This run uses the IHP SG13G2 PDK with a modified .lib file. The gates' delay, capacitance and power values were changed, so the results differ from those of the original IHP SG13G2. The other PDK files (.lef, .gds, wire RC) are unchanged.

### src/rtl/uart_tx_framer_pkg.sv
// Shared UART framing definitions: FSM state encoding, frame-bit levels and
// the baud divisor calculation used by the transmitter.
package uart_tx_framer_pkg;

    typedef enum logic [2:0] {
        IDLE   = 3'd0,
        START  = 3'd1,
        DATA   = 3'd2,
        PARITY = 3'd3,
        STOP   = 3'd4
    } state_t;

    localparam logic START_LVL = 1'b0;
    localparam logic STOP_LVL  = 1'b1;
    localparam logic IDLE_LVL  = 1'b1;

    // Rounded-to-nearest clocks per bit.
    function automatic int calc_baud_div(input int clk_hz, input int baud);
        return (clk_hz + baud / 2) / baud;
    endfunction

endpackage

### src/rtl/uart_baud_gen.sv
// Bit-period counter: counts 0..BAUD_DIV-1 while enabled and flags the last
// clock of each bit period with bit_tick.
module uart_baud_gen #(
    parameter int BAUD_DIV = 10
) (
    input  logic clk,
    input  logic rst_n,
    input  logic clear,
    input  logic enable,
    output logic bit_tick
);
    localparam int CW = (BAUD_DIV > 2) ? $clog2(BAUD_DIV) : 1;

    logic [CW-1:0] cnt;

    assign bit_tick = enable && (cnt == CW'(BAUD_DIV - 1));

    always_ff @(posedge clk or negedge rst_n) begin
        if (!rst_n) begin
            cnt <= '0;
        end else if (clear) begin
            cnt <= '0;
        end else if (enable) begin
            cnt <= bit_tick ? '0 : cnt + 1'b1;
        end
    end

endmodule

### src/rtl/uart_tx_framer.sv
// UART transmitter: one byte per valid/ready handshake framed as start, 8 data
// bits LSB first, optional parity and 1 or 2 stop bits on a registered line.
module uart_tx_framer
    import uart_tx_framer_pkg::*;
#(
    parameter int CLK_HZ     = 50_000_000,
    parameter int BAUD       = 9600,
    parameter int PARITY_EN  = 0,
    parameter int PARITY_ODD = 0,
    parameter int STOP_BITS  = 1
) (
    input  logic       clk,
    input  logic       rst_n,
    input  logic [7:0] data_in,
    input  logic       tx_valid,
    output logic       tx_ready,
    output logic       tx_busy,
    output logic       tx_done,
    output logic       uart_tx
);
    localparam int BAUD_DIV = calc_baud_div(CLK_HZ, BAUD);

    if (STOP_BITS != 1 && STOP_BITS != 2) begin : g_bad_stop
        $error("uart_tx_framer: STOP_BITS must be 1 or 2");
    end
    if (BAUD_DIV < 2) begin : g_bad_div
        $error("uart_tx_framer: BAUD_DIV must be at least 2");
    end

    state_t     state;
    logic [7:0] shift_reg;
    logic [2:0] bit_idx;
    logic       stop_idx;
    logic       parity_bit;
    logic       bit_tick;
    logic       accept;

    assign tx_ready = (state == IDLE);
    assign accept   = tx_valid && tx_ready;

    uart_baud_gen #(.BAUD_DIV(BAUD_DIV)) u_baud (
        .clk      (clk),
        .rst_n    (rst_n),
        .clear    (accept),
        .enable   (tx_busy),
        .bit_tick (bit_tick)
    );

    always_ff @(posedge clk or negedge rst_n) begin
        if (!rst_n) begin
            state      <= IDLE;
            shift_reg  <= '0;
            bit_idx    <= '0;
            stop_idx   <= 1'b0;
            parity_bit <= 1'b0;
            tx_busy    <= 1'b0;
            tx_done    <= 1'b0;
            uart_tx    <= IDLE_LVL;
        end else begin
            tx_done <= 1'b0;
            case (state)
                IDLE: if (tx_valid) begin
                    shift_reg  <= data_in;
                    parity_bit <= (^data_in) ^ (PARITY_ODD != 0);
                    bit_idx    <= '0;
                    stop_idx   <= 1'b0;
                    tx_busy    <= 1'b1;
                    uart_tx    <= START_LVL;
                    state      <= START;
                end
                START: if (bit_tick) begin
                    uart_tx <= shift_reg[0];
                    state   <= DATA;
                end
                // The line is registered, so the next bit is taken from
                // shift_reg[1] in the same edge that shifts it down to [0].
                DATA: if (bit_tick) begin
                    if (bit_idx == 3'd7) begin
                        if (PARITY_EN != 0) begin
                            uart_tx <= parity_bit;
                            state   <= PARITY;
                        end else begin
                            uart_tx <= STOP_LVL;
                            state   <= STOP;
                        end
                    end else begin
                        bit_idx   <= bit_idx + 3'd1;
                        shift_reg <= shift_reg >> 1;
                        uart_tx   <= shift_reg[1];
                    end
                end
                PARITY: if (bit_tick) begin
                    uart_tx <= STOP_LVL;
                    state   <= STOP;
                end
                STOP: if (bit_tick) begin
                    if (stop_idx == 1'(STOP_BITS - 1)) begin
                        tx_busy <= 1'b0;
                        tx_done <= 1'b1;
                        state   <= IDLE;
                    end else begin
                        stop_idx <= 1'b1;
                    end
                end
                default: begin
                    tx_busy <= 1'b0;
                    uart_tx <= IDLE_LVL;
                    state   <= IDLE;
                end
            endcase
        end
    end

endmodule

### config.mk
export PLATFORM = ihp-sg13g2
export DESIGN_NAME = uart_tx_framer
export DESIGN_NICKNAME = d
export VERILOG_FILES = /design/src/rtl/uart_tx_framer_pkg.sv /design/src/rtl/uart_baud_gen.sv /design/src/rtl/uart_tx_framer.sv
export SDC_FILE = /design/constraint.sdc
export NUM_CORES = 1
export LEC_CHECK = 0
export ABC_AREA = 1
export CAP_MARGIN = 20
export CORE_MARGIN = 24
export CORE_UTILIZATION = 30
export DETAILED_ROUTE_END_ITERATION = 7
export DONT_BUFFER_PORTS = 1
export GPL_TIMING_DRIVEN = 1
export LIB_FILES = /design/modified/sg13g2_stdcell_typ_1p20V_25C.lib
export SLEW_MARGIN = 20
export SYNTH_ARGS = -nofsm -noshare
export SYNTH_HDL_FRONTEND = slang
export SYNTH_SLANG_ARGS = --single-unit
### constraint.sdc
create_clock -name clk -period 0.8 [get_ports clk]
set_input_delay 0.12 -clock clk [delete_from_list [all_inputs] [get_ports clk]]
set_output_delay 0.12 -clock clk [all_outputs]
set_load 0.02 [all_outputs]
### ihp-sg13g2_excerpts/config.mk
# Some lines of ihp-sg13g2/config.mk
# A value set with ?= is a default, which the design's own settings replace.
export DONT_USE_CELLS += \
sg13g2_lgcp_1 \
sg13g2_sighold \
sg13g2_slgcp_1 \
sg13g2_dfrbp_2
export IO_PLACER_V ?= Metal2
export IO_PLACER_H ?= Metal3
export MIN_ROUTING_LAYER    ?= Metal2
export MAX_ROUTING_LAYER    ?= Metal5
### ihp-sg13g2_excerpts/tech.lef
# Some lines of ihp-sg13g2/lef/sg13g2_tech.lef
LAYER Metal1
  TYPE ROUTING ;
  DIRECTION HORIZONTAL ;
  PITCH 0.42 ;
  WIDTH 0.16 ;
END Metal1
LAYER Metal2
  TYPE ROUTING ;
  DIRECTION VERTICAL ;
  PITCH 0.48 ;
  WIDTH 0.20 ;
END Metal2
LAYER Metal3
  TYPE ROUTING ;
  DIRECTION HORIZONTAL ;
  PITCH 0.42 ;
  WIDTH 0.20 ;
END Metal3
LAYER Metal4
  TYPE ROUTING ;
  DIRECTION VERTICAL ;
  PITCH 0.48 ;
  WIDTH 0.20 ;
END Metal4
LAYER Metal5
  TYPE ROUTING ;
  DIRECTION HORIZONTAL ;
  PITCH 0.42 ;
  WIDTH 0.20 ;
END Metal5
# Some lines of ihp-sg13g2/lef/sg13g2_stdcell.lef
SITE CoreSite
  CLASS CORE ;
  SIZE 0.48 BY 3.78 ;
END CoreSite
### ihp-sg13g2_excerpts/setRC.tcl
# Some lines of ihp-sg13g2/setRC.tcl
# kohm/um and pF/um, for estimates until the routed wires are extracted.
set_layer_rc -layer Metal2 -resistance 2.53519E-03 -capacitance 1.69121E-04
set_layer_rc -layer Metal3 -resistance 1.54329E-03 -capacitance 1.82832E-04
set_layer_rc -layer Metal4 -resistance 6.31424E-04 -capacitance 1.66454E-04
set_layer_rc -layer Metal5 -resistance 6.84051E-04 -capacitance 8.57431E-05
set_wire_rc -signal -resistance 2.07259E-03 -capacitance 1.73072E-04
set_wire_rc -clock -resistance 2.48603E-03 -capacitance 1.44812E-04
### ihp-sg13g2_excerpts/modified/cells.lib
/* modified .lib: these are not the original PDK's values */
/* Excerpt of the modified library that the flow read. Cells: for some kinds of gate, the type with
   the most total area after synthesis of the first run. Some cells of the worst setup path after
   synthesis of the first run are included. Delay tables are given for some arcs of that path, cut
   to the rows and columns near its slews and loads. Of an arc's conditions, only those that set its
   delay on the path are kept. Further tables are examples, with their first few index points only.
   Other cells, attributes and tables are omitted. */
/* /design/modified/sg13g2_stdcell_typ_1p20V_25C.lib (modified) */
library (sg13g2_stdcell_typ_1p20V_25C) {
  delay_model : table_lookup;
  capacitive_load_unit (1,pf);
  leakage_power_unit : "1pW";
  time_unit : "1ns";
  voltage_unit : "1V";
  input_threshold_pct_fall : 50;
  input_threshold_pct_rise : 50;
  nom_voltage : 1.2;
  output_threshold_pct_fall : 50;
  output_threshold_pct_rise : 50;
  slew_lower_threshold_pct_fall : 20;
  slew_lower_threshold_pct_rise : 20;
  slew_upper_threshold_pct_fall : 80;
  slew_upper_threshold_pct_rise : 80;
  power_lut_template (POWER_7x7ds1) {
    variable_1 : input_transition_time;
    variable_2 : total_output_net_capacitance;
  }
  lu_table_template (TIMING_DELAY_7x7ds1) {
    variable_1 : input_net_transition;
    variable_2 : total_output_net_capacitance;
  }
  power_lut_template (passive_POWER_7x1ds1) {
    variable_1 : input_transition_time;
  }
  cell (sg13g2_a21oi_1) {
    area : 9.072;
    cell_leakage_power : 90.4368;
    pin (Y) {
      direction : "output";
      function : "!((A1*A2)+B1)";
      timing () {
        related_pin : "A1";
        timing_sense : negative_unate;
        timing_type : combinational;
        cell_rise (TIMING_DELAY_7x7ds1) {
          index_1 ("0.0186, 0.0966, 0.174");
          index_2 ("0.001, 0.0234");
          values ( \
            "0.0375282, 0.142962", \
            "0.0581182, 0.16893", \
            "0.0693893, 0.190762" \
          );
        }
      }
    }
    pin (A1) {
      direction : "input";
      capacitance : 0.00313448;
    }
    pin (A2) {
      direction : "input";
      capacitance : 0.00317147;
    }
    pin (B1) {
      direction : "input";
      capacitance : 0.00299342;
    }
  }
  cell (sg13g2_and2_1) {
    area : 9.072;
    cell_leakage_power : 67.4289;
    pin (X) {
      direction : "output";
      function : "(A*B)";
      timing () {
        related_pin : "A";
        timing_sense : positive_unate;
        timing_type : combinational;
        cell_rise (TIMING_DELAY_7x7ds1) {
          index_1 ("0.0186, 0.0966, 0.174");
          index_2 ("0.001, 0.0234, 0.039");
          values ( \
            "0.0596677, 0.121574, 0.160907", \
            "0.0886385, 0.151421, 0.190685", \
            "0.10765, 0.171176, 0.210643" \
          );
        }
      }
    }
    pin (A) {
      direction : "input";
      capacitance : 0.00302565;
    }
    pin (B) {
      direction : "input";
      capacitance : 0.00301798;
    }
  }
  cell (sg13g2_buf_1) {
    area : 7.2576;
    cell_leakage_power : 72.8092;
    pin (X) {
      direction : "output";
      function : "A";
      timing () {
        related_pin : "A";
        timing_sense : positive_unate;
        timing_type : combinational;
        cell_rise (TIMING_DELAY_7x7ds1) {
          index_1 ("0.0186, 0.0966");
          index_2 ("0.001, 0.0234");
          values ( \
            "0.0337966, 0.0784142", \
            "0.0564225, 0.101475" \
          );
        }
      }
    }
    pin (A) {
      direction : "input";
      capacitance : 0.00230866;
    }
  }
  cell (sg13g2_dfrbpq_1) {
    area : 48.9888;
    cell_leakage_power : 255.258;
    pin (Q) {
      direction : "output";
      function : "IQ";
      timing () {
        related_pin : "CLK";
        timing_sense : non_unate;
        timing_type : rising_edge;
        cell_rise (TIMING_DELAY_7x7ds1) {
          index_1 ("0.0186, 0.0966");
          index_2 ("0.0234, 0.039, 0.0648, 0.108");
          values ( \
            "0.170598, 0.203951, 0.259291, 0.351339", \
            "0.199971, 0.233413, 0.288477, 0.380586" \
          );
        }
      }
    }
    pin (CLK) {
      direction : "input";
      capacitance : 0.00398834;
      internal_power () {
        rise_power (passive_POWER_7x1ds1) {
          index_1 ("0.0186, 0.0966");
          values ( \
            "0.0186691, 0.0180162" \
          );
        }
      }
    }
    pin (D) {
      direction : "input";
      capacitance : 0.00204425;
    }
    pin (RESET_B) {
      direction : "input";
      capacitance : 0.00732479;
    }
    ff (IQ,IQN) {
      clear : "RESET_B'";
      clocked_on : "CLK";
      next_state : "D";
    }
  }
  cell (sg13g2_inv_1) {
    area : 5.4432;
    cell_leakage_power : 46.6224;
    pin (Y) {
      direction : "output";
      function : "!(A)";
      timing () {
        related_pin : "A";
        timing_sense : negative_unate;
        timing_type : combinational;
        cell_rise (TIMING_DELAY_7x7ds1) {
          index_1 ("0.0186, 0.0966");
          index_2 ("0.001, 0.0234");
          values ( \
            "0.0152179, 0.0628237", \
            "0.0294767, 0.0942605" \
          );
        }
      }
      internal_power () {
        related_pin : "A";
        rise_power (POWER_7x7ds1) {
          index_1 ("0.0186, 0.0966, 0.174");
          index_2 ("0.001, 0.0234, 0.039");
          values ( \
            "0.00212572, 0.00273354, 0.00272518", \
            "0.00212509, 0.00239519, 0.00250251", \
            "0.00238196, 0.00231721, 0.00238204" \
          );
        }
      }
    }
    pin (A) {
      direction : "input";
      capacitance : 0.00387106;
    }
  }
  cell (sg13g2_mux2_1) {
    area : 18.144;
    cell_leakage_power : 192.144;
    pin (X) {
      direction : "output";
      function : "(!S*A0)+(S*A1)";
      timing () {
        related_pin : "S";
        timing_sense : negative_unate;
        timing_type : combinational;
        when : "(A0 * !A1)";
        cell_fall (TIMING_DELAY_7x7ds1) {
          index_1 ("0.0186, 0.0966");
          index_2 ("0.001, 0.0234");
          values ( \
            "0.0803921, 0.118717", \
            "0.0997554, 0.138038" \
          );
        }
      }
    }
    pin (A0) {
      direction : "input";
      capacitance : 0.00378155;
    }
    pin (A1) {
      direction : "input";
      capacitance : 0.00392307;
    }
    pin (S) {
      direction : "input";
      capacitance : 0.00686842;
    }
  }
  cell (sg13g2_nand2_1) {
    area : 7.2576;
    cell_leakage_power : 64.184;
    pin (Y) {
      direction : "output";
      function : "!(A*B)";
      timing () {
        related_pin : "A";
        timing_sense : negative_unate;
        timing_type : combinational;
        cell_fall (TIMING_DELAY_7x7ds1) {
          index_1 ("0.0186, 0.0966, 0.174");
          index_2 ("0.001, 0.0234, 0.039");
          values ( \
            "0.0313553, 0.129108, 0.195398", \
            "0.0550484, 0.172223, 0.239384", \
            "0.0684036, 0.209246, 0.280998" \
          );
        }
      }
    }
    pin (A) {
      direction : "input";
      capacitance : 0.0040403;
    }
    pin (B) {
      direction : "input";
      capacitance : 0.00416937;
    }
  }
  cell (sg13g2_nand2_2) {
    area : 10.8864;
    pin (Y) {
      direction : "output";
      function : "!(A*B)";
      timing () {
        related_pin : "A";
        timing_sense : negative_unate;
        timing_type : combinational;
        cell_fall (TIMING_DELAY_7x7ds1) {
          index_1 ("0.0966, 0.174");
          index_2 ("0.001, 0.0468, 0.078");
          values ( \
            "0.0506108, 0.17668, 0.246679", \
            "0.0628778, 0.214077, 0.288369" \
          );
        }
      }
    }
    pin (A) {
      direction : "input";
      capacitance : 0.00782827;
    }
    pin (B) {
      direction : "input";
      capacitance : 0.00799838;
    }
  }
  cell (sg13g2_nor2_1) {
    area : 7.2576;
    cell_leakage_power : 50.5833;
    pin (Y) {
      direction : "output";
      function : "!(A+B)";
      timing () {
        related_pin : "B";
        timing_sense : negative_unate;
        timing_type : combinational;
        cell_rise (TIMING_DELAY_7x7ds1) {
          index_1 ("0.0186, 0.0966");
          index_2 ("0.001, 0.0234");
          values ( \
            "0.0209118, 0.0990516", \
            "0.0344078, 0.119881" \
          );
        }
        cell_fall (TIMING_DELAY_7x7ds1) {
          index_1 ("0.0186, 0.0966");
          index_2 ("0.001, 0.0234");
          values ( \
            "0.0129438, 0.043507", \
            "0.0254859, 0.0706708" \
          );
        }
      }
      internal_power () {
        related_pin : "B";
        rise_power (POWER_7x7ds1) {
          index_1 ("0.0186, 0.0966");
          index_2 ("0.001, 0.0234");
          values ( \
            "0.00249055, 0.00295639", \
            "0.00239755, 0.00267397" \
          );
        }
      }
    }
    pin (A) {
      direction : "input";
      capacitance : 0.00443939;
    }
    pin (B) {
      direction : "input";
      capacitance : 0.00426183;
    }
  }
  cell (sg13g2_nor4_1) {
    area : 10.8864;
    pin (Y) {
      direction : "output";
      function : "!(A+B+C+D)";
      timing () {
        related_pin : "C";
        timing_sense : negative_unate;
        timing_type : combinational;
        cell_rise (TIMING_DELAY_7x7ds1) {
          index_1 ("0.0186, 0.0966");
          index_2 ("0.001, 0.0234");
          values ( \
            "0.0576025, 0.215083", \
            "0.0717239, 0.230328" \
          );
        }
      }
    }
    pin (A) {
      direction : "input";
      capacitance : 0.00436065;
    }
    pin (B) {
      direction : "input";
      capacitance : 0.00438438;
    }
    pin (C) {
      direction : "input";
      capacitance : 0.0043396;
    }
    pin (D) {
      direction : "input";
      capacitance : 0.00413558;
    }
  }
  cell (sg13g2_o21ai_1) {
    area : 9.072;
    cell_leakage_power : 83.5824;
    pin (Y) {
      direction : "output";
      function : "!((A1+A2)*B1)";
      timing () {
        related_pin : "A1";
        timing_sense : negative_unate;
        timing_type : combinational;
        cell_rise (TIMING_DELAY_7x7ds1) {
          index_1 ("0.0186, 0.0966");
          index_2 ("0.001, 0.0234");
          values ( \
            "0.0574837, 0.192319", \
            "0.0819995, 0.220188" \
          );
        }
      }
    }
    pin (A1) {
      direction : "input";
      capacitance : 0.0047876;
    }
    pin (A2) {
      direction : "input";
      capacitance : 0.00474365;
    }
    pin (B1) {
      direction : "input";
      capacitance : 0.00455767;
    }
  }
  cell (sg13g2_or2_1) {
    area : 9.072;
    cell_leakage_power : 82.7244;
    pin (X) {
      direction : "output";
      function : "(A+B)";
      timing () {
        related_pin : "A";
        timing_sense : positive_unate;
        timing_type : combinational;
        cell_rise (TIMING_DELAY_7x7ds1) {
          index_1 ("0.0186, 0.0966");
          index_2 ("0.001, 0.0234");
          values ( \
            "0.0349474, 0.0758514", \
            "0.0579888, 0.0992174" \
          );
        }
      }
    }
    pin (A) {
      direction : "input";
      capacitance : 0.00244406;
    }
    pin (B) {
      direction : "input";
      capacitance : 0.00227415;
    }
  }
}
# results with the modified .lib
Cells and area after synthesis of the first run, for the excerpt's cell types
Cells by type: dfrbpq_1 (number 30, area of all instances 1469.7 µm²); nor2_1 (number 43, area of all instances 312.1 µm²); inv_1 (number 33, area of all instances 179.6 µm²); a21oi_1 (number 19, area of all instances 172.4 µm²); nor4_1 (number 6, area of all instances 65.3 µm²); nand2_1 (number 7, area of all instances 50.8 µm²); mux2_1 (number 2, area of all instances 36.3 µm²); and2_1 (number 2, area of all instances 18.1 µm²); o21ai_1 (number 2, area of all instances 18.1 µm²); buf_1 (number 2, area of all instances 14.5 µm²); nand2_2 (number 1, area of all instances 10.9 µm²); or2_1 (number 1, area of all instances 9.1 µm²); types not in the excerpt (14) (number 47, area of all instances 500.7 µm²); total (number 195, area of all instances 2857.6 µm²).

Slew, load and delay along the worst setup path after synthesis of the first run
No wires, ideal clock.

Path type: register to register. Clock arrival at the launching flip-flop: 0.0000 ns.

Arcs: dfrbpq_1 (timing arc CLK -> Q, edges rise -> rise, slew at the input 0.0000 ns, output load 0.0407 pF, cell delay 0.2006 ns); nand2_2 (timing arc A -> Y, edges rise -> fall, slew at the input 0.1327 ns, output load 0.0123 pF, cell delay 0.0903 ns); nor4_1 (timing arc C -> Y, edges fall -> rise, slew at the input 0.0694 ns, output load 0.0040 pF, cell delay 0.0878 ns); nor2b_2 (timing arc B_N -> Y, edges rise -> rise, slew at the input 0.0782 ns, output load 0.0249 pF, cell delay 0.1051 ns); nor2_1 (timing arc B -> Y, edges rise -> fall, slew at the input 0.0733 ns, output load 0.0071 pF, cell delay 0.0328 ns); nor2_1 (timing arc B -> Y, edges fall -> rise, slew at the input 0.0232 ns, output load 0.0072 pF, cell delay 0.0435 ns); nand2_1 (timing arc A -> Y, edges rise -> fall, slew at the input 0.0460 ns, output load 0.0042 pF, cell delay 0.0544 ns); nor2_1 (timing arc B -> Y, edges fall -> rise, slew at the input 0.0426 ns, output load 0.0100 pF, cell delay 0.0575 ns); mux2_1 (timing arc S -> X, edges rise -> fall, slew at the input 0.0609 ns, output load 0.0021 pF, cell delay 0.0927 ns).

Arrival time: 0.7647 ns. Data required time: 0.7095 ns. Path slack: -0.0552 ns.

# results with the modified .lib
==> key figures, run 1 <==
Status
  – Outcome: complete, but fails checks
  – Failing checks: negative setup slack

STA
  – Max-slew headroom: between 90% and 100%
  – Final Skew: 3.32 ps
  – Share of the clock period used by the worst path: 103%
  – Final setup TNS: -50.1 ps
  – Unrepaired setup endpoints after global routing: true
  – WHS: roughly 50 ps
  – Fmax achieved: about 1200 MHz
  – Slew Viols, Final: 0
  – Max-fanout violation count: 0
  – Worst Tran Pin Value: 184 ps
  – Final WS setup: -24.3 ps
  – Final setup vio count: 3
  – Fin. Hold Viols: 0
  – Period minus WS final: 824 ps

Clocking
  – Cts bufs inserted: 9
  – Root Buffer: buf_4
  – CTS tree: done
  – Number of clock sinks: 30
  – CTS clock-pin slew for the worst setup and hold paths: ~30 ps
  – CTS Buffer Depth: 2
  – # H-tree levels: 3
  – Clock Latency Late Sink: roughly 150 ps

Detailed routing
  – Via density per instance: ~5.2
  – Wl on Metal2: around 2.9 mm
  – ANT nets after route: 0
  – Metal4 Routed Length: 79 um
  – 1st-pass router iterations: 4
  – Drt drc: 0
  – Metal3 wire length: between 2 and 2.5 mm
  – Initial DRC Count: 104
  – WL/cell: ~19 um
  – DR vias: around 1400
  – Final WL: 5.22 mm
  – Top Metal Used: Metal4

Logic synthesis
  – Mapped Nets: between 200 and 250
  – Synth Instances: between 150 and 200
  – Post-synthesis register bit count: 30
  – Post-Synthesis Mean Instance Area: about 15 sq um
  – Distinct cell type count after synthesis: 26
  – Seq/Total Area, Yosys: about half
  – Post-Syn Area: around 0.0029 sq mm
  – Synth warn: 1

Worst setup path
  – Slowest CP cell: dfrbpq_1
  – Reg2reg setup slack: -20 ps
  – Critical Path End Type: register
  – WP data arrival: between 800 and 900 ps
  – CP required: between 800 and 900 ps
  – Startpoint types: register
  – Reg2Reg Depth: 10
  – Worst path max stage delay: 150 ps
  – CP bufs+invs: 3
  – Setup CP Type: reg2reg
  – CP Cell Sequence: inv_2, nor4_2, nand2_2, nor2b_2, nor2_2, nor2_2, buf_1, a21oi_2, or2_1, inv_1
  – Crit path max-delay family: simple AND/OR/NAND/NOR gates
  – RR Startpoint: u_baud.cnt[6]
  – CP max FO: 5
  – R2r endpoint: bit_idx[2]
  – Critical path's most frequent cell: nor2_2

Finish
  – Layout cell share with drive strength beyond 1: about a third
  – ANT cells: 0
  – Max FFs per register: 13
  – Final Net Count: between 200 and 300
  – Layout area overhead: 30.4%
  – Final std cells w/o fill: roughly 270

Place
  – Placed cell count: 239
  – I/O Buffers: 0
  – GP Congestion: approximately 0.46
  – DPL Wire Length: approximately 3.6 mm
  – Pre-CTS setup slack: -48.5 ps

Global route
  – Congestion Overflow GR: 0
  – First-pass GRT wire length: 8.27 mm
  – Pin count of the biggest net entering global routing: 31
  – Vias in the first global route: around 1500
  – Initial antenna violation count: 0
  – Total Routing Usage GR: between 3 and 4%

Die
  – Die Area: roughly 0.021 sq mm
  – Die X: about 150 um
  – Taps Inserted: 0
  – Core area: approximately 0.009 sq mm
  – Chip height: ~150 um
  – IO Pins: 15
  – Starting Density: 31.0%
  – Rows: 25

Power and ir drop
  – Static leakage: between 150 and 200 nW
  – Pwr/cell area: roughly 2300 mW/mm^2
  – Peak supply drop: 0.0160 V

Worst hold path
  – Hold Crit Class: in2async

Run
  – Max_cap viols: 0
metrics by stage:
step	instance area, sq um	total power (W)	utilization, %
floorplan	2880	0.00639	-
detailed placement	3210	0.00701	34.9
finish	3730	0.00856	40.5
CTS	3520	0.00816	38.2
global route	3730	0.00898	40.5
global placement	3210	0.00698	34.9
logic make-up after synthesis:
| logic type | Yosys count | synth area share [%] |
|---|---|---|
| buf+inv | 43 | 9.21 |
| compound gates | 24 | 8.06 |
| mux | 2 | 1.27 |
| simple gates | 96 | 30.0 |
| flops | 30 | 51.4 |
metal layers:
metal / vias up / global-route usage [%]
Metal1: 790 / -
Metal2: 615 / 9.37
Metal3: 15 / 5.37
Metal4: 0 / 0
Metal5: - / 0
how the worst max path moves through the flow:
stage,end,start,depth (start not counted)
floorplan,u_baud.cnt[12],state[2],11
global placement,state[1],u_baud.cnt[10],9
finish,bit_idx[2],u_baud.cnt[6],10
detailed placement,state[1],u_baud.cnt[10],9
global route,bit_idx[2],state[1],10
CTS,uart_tx,u_baud.cnt[12],9
cell usage after synthesis:
| cell type | count | area [sq um] |
|---|---|---|
| mux2_1 | 2 | 36.3 |
| nand2_1 | 7 | 50.8 |
| nor3_1 | 16 | 145 |
| a22oi_1 | 1 | 10.8 |
| nand2_2 | 1 | 10.9 |
| nand3b_1 | 1 | 12.7 |
| nor4_1 | 6 | 65.3 |
| nor2b_2 | 2 | 25.4 |
| inv_1 | 33 | 180 |
| nor2b_1 | 5 | 45.4 |
| nor2_1 | 43 | 312 |
| or2_1 | 1 | 9.07 |
| dfrbpq_1 | 30 | 1470 |
| buf_1 | 2 | 14.5 |
| a221oi_1 | 2 | 29.0 |
| o21ai_1 | 2 | 18.1 |
| and2_1 | 2 | 18.1 |
| inv_2 | 6 | 43.5 |
| nor3_2 | 2 | 32.7 |
| inv_4 | 1 | 10.9 |
| and3_1 | 1 | 12.7 |
| buf_4 | 1 | 14.5 |
| nand2b_1 | 1 | 9.07 |
| nor2_2 | 6 | 65.3 |
| nor4_2 | 2 | 43.5 |
| a21oi_1 | 19 | 172 |
power breakdown:
part | internal, W | switching [W]
clock | 0.000554 | 0.000477
combinational | 0.00124 | 0.00143
sequential | 0.00465 | 0.000212
total | 0.00644 | 0.00212
cell usage in the layout, fill, tap and decap left out, types with 10 or more instances in the layout:
cell type,Yosys,final
nor2_2,6,14
inv_2,6,10
buf_1,2,56
a21oi_1,19,11
dfrbpq_1,30,21
inv_1,33,30
buf_2,0,11
nor2_1,43,35
nor3_1,16,12
area by class of cell:
class | count | area [sq um]
fill | 591 | 5480
sequential | 30 | 1490
clock buffer | 14 | 167
multi-input combinational | 122 | 1300
inverter | 40 | 247
clock inverter | 2 | 10.9
timing repair buffer | 63 | 515
what timing repair did:
item,in CTS,in global routing
endpoints found under the setup margin,16,26
gates resized for setup,15,32
setup buffers,8,11
pin swaps,6,11
hold buffers,0,0
endpoints found under the hold margin,0,0
(Power assumes the default switching activity.)
==> inputs of run 2 (changes only) <==
SKIP_CTS_REPAIR_TIMING = 1   (was unset)
# results with the modified .lib
==> key figures, run 2 (synthesis gave the netlist of run 1 again) <==
Finish
  – Final Util: around two fifths
  – Max FFs per register: 13
  – Layout area overhead: 29.1%
  – Area of the multi-input gates: between 0.001 and 0.0015 sq mm
  – Final Net Count: about 270
  – Most frequent cells in the layout: 47 x buf_1, 33 x nor2_1, 31 x inv_1
  – Register area: about 0.0015 sq mm
  – Most common cell after layout, fill and taps aside: buf_1
  – Filler instances: slightly below 600
  – Layout cell share with drive strength beyond 1: approximately 34%
  – ANT cells: 0

STA
  – Max-slew headroom: a little over nine tenths
  – Final Skew: 3.90 ps
  – Share of the clock period used by the worst path: 105%
  – Unrepaired setup endpoints after global routing: true
  – Period minus WS final: 837 ps
  – Worst Tran Pin Value: 149 ps
  – Final setup TNS: -156 ps
  – Final WS setup: -36.7 ps
  – Fin. Hold Viols: 0
  – Fmax achieved: roughly 1200 MHz
  – Final setup vio count: 9
  – Slew Viols, Final: 0
  – Max-fanout violation count: 0

Detailed routing
  – ANT nets after route: 0
  – Via density per instance: around 5.3
  – WL/cell: 19.5 um
  – DR vias: between 1000 and 1500
  – 1st-pass router iterations: 4
  – Wl on Metal2: 2.88 mm
  – Initial DRC Count: 91
  – Metal3 wire length: 2.18 mm
  – Final WL: ~5.2 mm
  – Drt drc: 0
  – Metal4 Routed Length: roughly 110 um

Clocking
  – Clock Latency Late Sink: roughly 150 ps
  – # H-tree levels: 3
  – Cts bufs inserted: 9
  – Number of clock sinks: 30
  – Root Buffer: buf_4
  – CTS clock-pin slew for the worst setup and hold paths: 30 ps
  – CTS tree: done
  – CTS Buffer Depth: 2

Power and ir drop
  – Static leakage: about 170 nW
  – Sw frac: between 20% and 30%
  – Peak supply drop: around 0.018 V
  – Switching Power: about 0.0021 W
  – Seq pwr share: 56.6%
  – Clock power share: 11.9%
  – Cell Int Power: 0.00648 W
  – Total power: around 0.0086 W
  – Gate power share: between 30% and 40%
  – Pwr/cell area: 2330 mW/mm^2

Die
  – Rows: 25
  – Taps Inserted: 0
  – Core area: approximately 0.0092 sq mm
  – IO Pins: 15
  – Chip height: roughly 150 um
  – Die Area: about 0.021 sq mm
  – Die X: ~150 um
  – Starting Density: between 30 and 40%

Place
  – I/O Buffers: 0
  – GP Congestion: between 0.4 and 0.5
  – DPL Wire Length: 3.63 mm

Status
  – Outcome: complete, but fails checks
  – Failing checks: negative setup slack

Worst setup path
  – CP Depth: 10
  – CP Cell Sequence: inv_1, nor4_2, nand2_2, nor2b_2, nor2_2, nor2_2, buf_1, a21oi_2, or2_1, inv_1
  – Critical Path End Type: register
  – CP required: around 860 ps
  – CP max FO: 5
  – Reg2reg setup slack: -40 ps
  – WP data arrival: roughly 900 ps
  – CP bufs+invs: 3
  – Crit path max-delay family: simple AND/OR/NAND/NOR gates
  – Crit. Startpoint: u_baud.cnt[6]
  – Reg2Reg Depth: 10
  – RR Startpoint: u_baud.cnt[6]
  – Startpoint types: register
  – Worst path max stage delay: about 140 ps
  – Setup CP Type: reg2reg
  – Slowest CP cell: dfrbpq_1

Global route
  – First-pass GRT wire length: roughly 8.0 mm
  – Pin count of the biggest net entering global routing: 31
  – Congestion Overflow GR: 0
  – Vias in the first global route: 1438
  – Initial antenna violation count: 0
  – Total Routing Usage GR: roughly 3.5%

Run
  – Max_cap viols: 0

Worst hold path
  – Hold Crit Class: in2async
[run 2: cell count changes in the layout (fill, tap and decap cells not counted), moves of 2 or more]
cell	delta
buf_1	-9
buf_2	+2
nor2_1	-2
nor2_2	+2
[run 2: layout make-up]
| class | count | share of cell area (%) |
|---|---|---|
| flip-flops and latches | 30 | 40.3 |
| multi-input cells | 122 | 35.2 |
| repair buffers | 57 | 13.1 |
| inverters | 40 | 6.64 |
| clock buffers | 14 | 4.52 |
| clock inverters | 2 | 0.295 |
[run 2: worst paths after layout]
path / to
worst max-delay path: bit_idx[2]
worst min-delay path: shift_reg[0]
worst min register to register: bit_idx[0]
worst max register to register: bit_idx[2]
max in group asynchronous: u_baud.cnt[7]
min in group clk: shift_reg[7]
[run 2: metal layers]
metal	vias to the layer above	track usage [%]	share of wire, %
Metal2	600	8.86	56
Metal5	-	0	0
Metal3	19	5.37	42
Metal4	0	0	2.1
Metal1	778	-	-
[run 2: through the flow]
stage / std cells / hold WS (ps) / worst slack [ps] / cell area [sq um]
after floorplan: 195 / 195 / -11.0 / 2880
after global placement: 239 / 213 / -41.1 / 3210
after CTS: 255 / 58.3 / -56.2 / 3390
after detailed placement: 239 / 214 / -48.5 / 3210
final: 265 / 50.9 / -36.7 / 3690
after global routing: 265 / 53.5 / -78.1 / 3690
[run 2: power groups by stage]
stage | sequential (W) | clock (W) | combinational (W)
after global routing | 0.00490 | 0.00113 | 0.00298
final | 0.00487 | 0.00103 | 0.00271
after floorplan | 0.00486 | 0 | 0.00153
after global placement | 0.00483 | 0 | 0.00214
after CTS | 0.00481 | 0.00106 | 0.00218
after detailed placement | 0.00484 | 0 | 0.00217
==> inputs of run 3 (changes only) <==
CORE_ASPECT_RATIO = 1.2   (was unset)
CTS_CLUSTER_SIZE = 7   (was unset)
# results with the modified .lib
==> key figures, run 3 (synthesis gave the netlist of run 1 again) <==
Global route
  – Total Routing Usage GR: roughly 3.5%
  – Vias in the first global route: about 1400
  – Metal4 GRT Util: 0%
  – First-pass GRT wire length: about 8.3 mm
  – Grt Metal2 use: a little under a tenth
  – Initial antenna violation count: 0
  – GRT Metal3 Usage: about 5.3%
  – Pin count of the biggest net entering global routing: 31
  – Most used routing layer: Metal2
  – Congestion Overflow GR: 0

Die
  – Die X: around 140 um
  – Starting Density: between 30% and 40%
  – IO Pins: 15
  – Core area: 0.00906 sq mm
  – Chip height: 155 um
  – Taps Inserted: 0
  – Rows: 27
  – Die Area: about 0.021 sq mm

Detailed routing
  – Drt drc: 0
  – DR vias: around 1400
  – Wl on Metal2: roughly 3.1 mm
  – Initial DRC Count: around 90
  – 1st-pass router iterations: 4
  – WL/cell: 20.1 um
  – Metal3 wire length: around 2.1 mm
  – Final WL: around 5.4 mm
  – Via density per instance: approximately 5.4
  – ANT nets after route: 0
  – Metal4 Routed Length: 198 um

Power and ir drop
  – Static leakage: 161 nW
  – Peak supply drop: 0.0133 V
  – Seq pwr share: between 50% and 60%
  – Sw frac: around a quarter
  – Clock power share: 11.6%
  – Switching Power: 0.00216 W
  – Pwr/cell area: roughly 2300 mW/mm^2
  – Gate power share: around a third
  – Total power: a little under 0.009 W
  – Cell Int Power: 0.00654 W

Finish
  – Layout cell share with drive strength beyond 1: approximately 34%
  – Area of the multi-input gates: between 0.001 and 0.0015 sq mm
  – Max FFs per register: 13
  – Register area: between 0.001 and 0.0015 sq mm
  – Layout area overhead: 32.1%
  – Most frequent cells in the layout: 55 x buf_1, 30 x inv_1, 28 x nor2_1
  – Most common cell after layout, fill and taps aside: buf_1
  – Cell area after layout: 0.00378 sq mm
  – Final Net Count: roughly 280
  – Filler instances: roughly 580
  – ANT cells: 0
  – Final std cells w/o fill: ~270

STA
  – Final Skew: between 6 and 7 ps
  – Max-slew headroom: around 92%
  – Final setup vio count: 9
  – Final WS setup: -25.4 ps
  – Fmax achieved: around 1200 MHz
  – WHS: between 40 and 50 ps
  – Fin. Hold Viols: 0
  – Max-fanout violation count: 0
  – Period minus WS final: 825 ps
  – Unrepaired setup endpoints after global routing: true
  – Worst Tran Pin Value: 192 ps
  – Share of the clock period used by the worst path: 103%
  – Slew Viols, Final: 0

Run
  – Max_cap viols: 0

Place
  – I/O Buffers: 0
  – Placed cell count: 241
  – GP Congestion: roughly 0.46
  – DPL Wire Length: 3.76 mm
  – Post-DP Area: about 0.0032 sq mm
  – Pre-CTS setup slack: -48.9 ps

Worst setup path
  – Startpoint types: register
  – Worst path max stage delay: 140 ps
  – CP Cell Sequence: inv_2, nor4_2, nand2_2, nor2b_2, nor2_2, buf_1, nor2_2, nand2_2, nor2_2, mux2_1
  – Slowest CP cell: dfrbpq_1
  – CP bufs+invs: 2
  – Crit path max-delay family: simple AND/OR/NAND/NOR gates
  – WP data arrival: a little under 900 ps
  – CP max FO: 5
  – Setup CP Type: reg2reg
  – Reg2reg setup slack: -30 ps
  – Critical Path End Type: register
  – CP required: ~860 ps
  – Critical path's most frequent cell: nor2_2

Clocking
  – Cts bufs inserted: 9
  – Number of clock sinks: 30
  – # H-tree levels: 3
  – CTS Buffer Depth: 2
  – Clock Latency Late Sink: ~150 ps
  – Root Buffer: buf_4
  – CTS clock-pin slew for the worst setup and hold paths: about 30 ps
  – CTS tree: done

Status
  – Failing checks: negative setup slack
  – Outcome: complete, but fails checks

Worst hold path
  – Hold Crit Class: in2async
-- run 3: area by class of cell --
cell class                      instances  share of cell area [%]
Timing Repair Buffer                   61                    14.0
Inverter                               40                    6.54
Clock inverter                          2                   0.288
Clock buffer                           14                    4.42
Sequential cell                        30                    39.3
Multi-Input combinational cell        122                    35.5
-- run 3: layer usage --
layer / part of all wire (%) / up-vias
Metal1: - / 789
Metal2: 57 / 620
Metal3: 39 / 32
Metal4: 3.7 / 0
Metal5: 0 / -
-- run 3: final timing paths --
path	endpoint	start	cells after the start
worst max-delay path	state[1]	u_baud.cnt[12]	10
worst min-delay path	shift_reg[6]	rst_n	0
min in group clk	shift_reg[7]	data_in[7]	2
max in group asynchronous	u_baud.cnt[2]	rst_n	0
worst min register to register	bit_idx[0]	bit_idx[0]	2
worst max register to register	state[1]	u_baud.cnt[12]	10
-- run 3: through the flow --
step | utilization, % | TNS [ps]
final | 41.7 | -99.1
after CTS | 37.5 | -485
after global routing | 41.7 | -1010
after global placement | 35.6 | -276
after floorplan | - | -21.2
after detailed placement | 35.6 | -387
-- run 3: power groups by stage --
stage | clock network [W] | logic [W] | registers (W)
4_1_cts | 0.00104 | 0.00215 | 0.00482
5_1_grt | 0.00112 | 0.00308 | 0.00492
6_report | 0.00101 | 0.00282 | 0.00487
2_1_floorplan | 0 | 0.00153 | 0.00486
3_3_place_gp | 0 | 0.00211 | 0.00484
3_5_place_dp | 0 | 0.00215 | 0.00485
-- run 3: worst register-to-register path: stages, from the launching register on --
cell and delay [ps]:
dfrbpq_1 140, inv_2 30, nor4_2 90, nand2_2 80
nor2b_2 70, nor2_2 40, buf_1 50, nor2_2 30
nand2_2 60, nor2_2 50, mux2_1 90
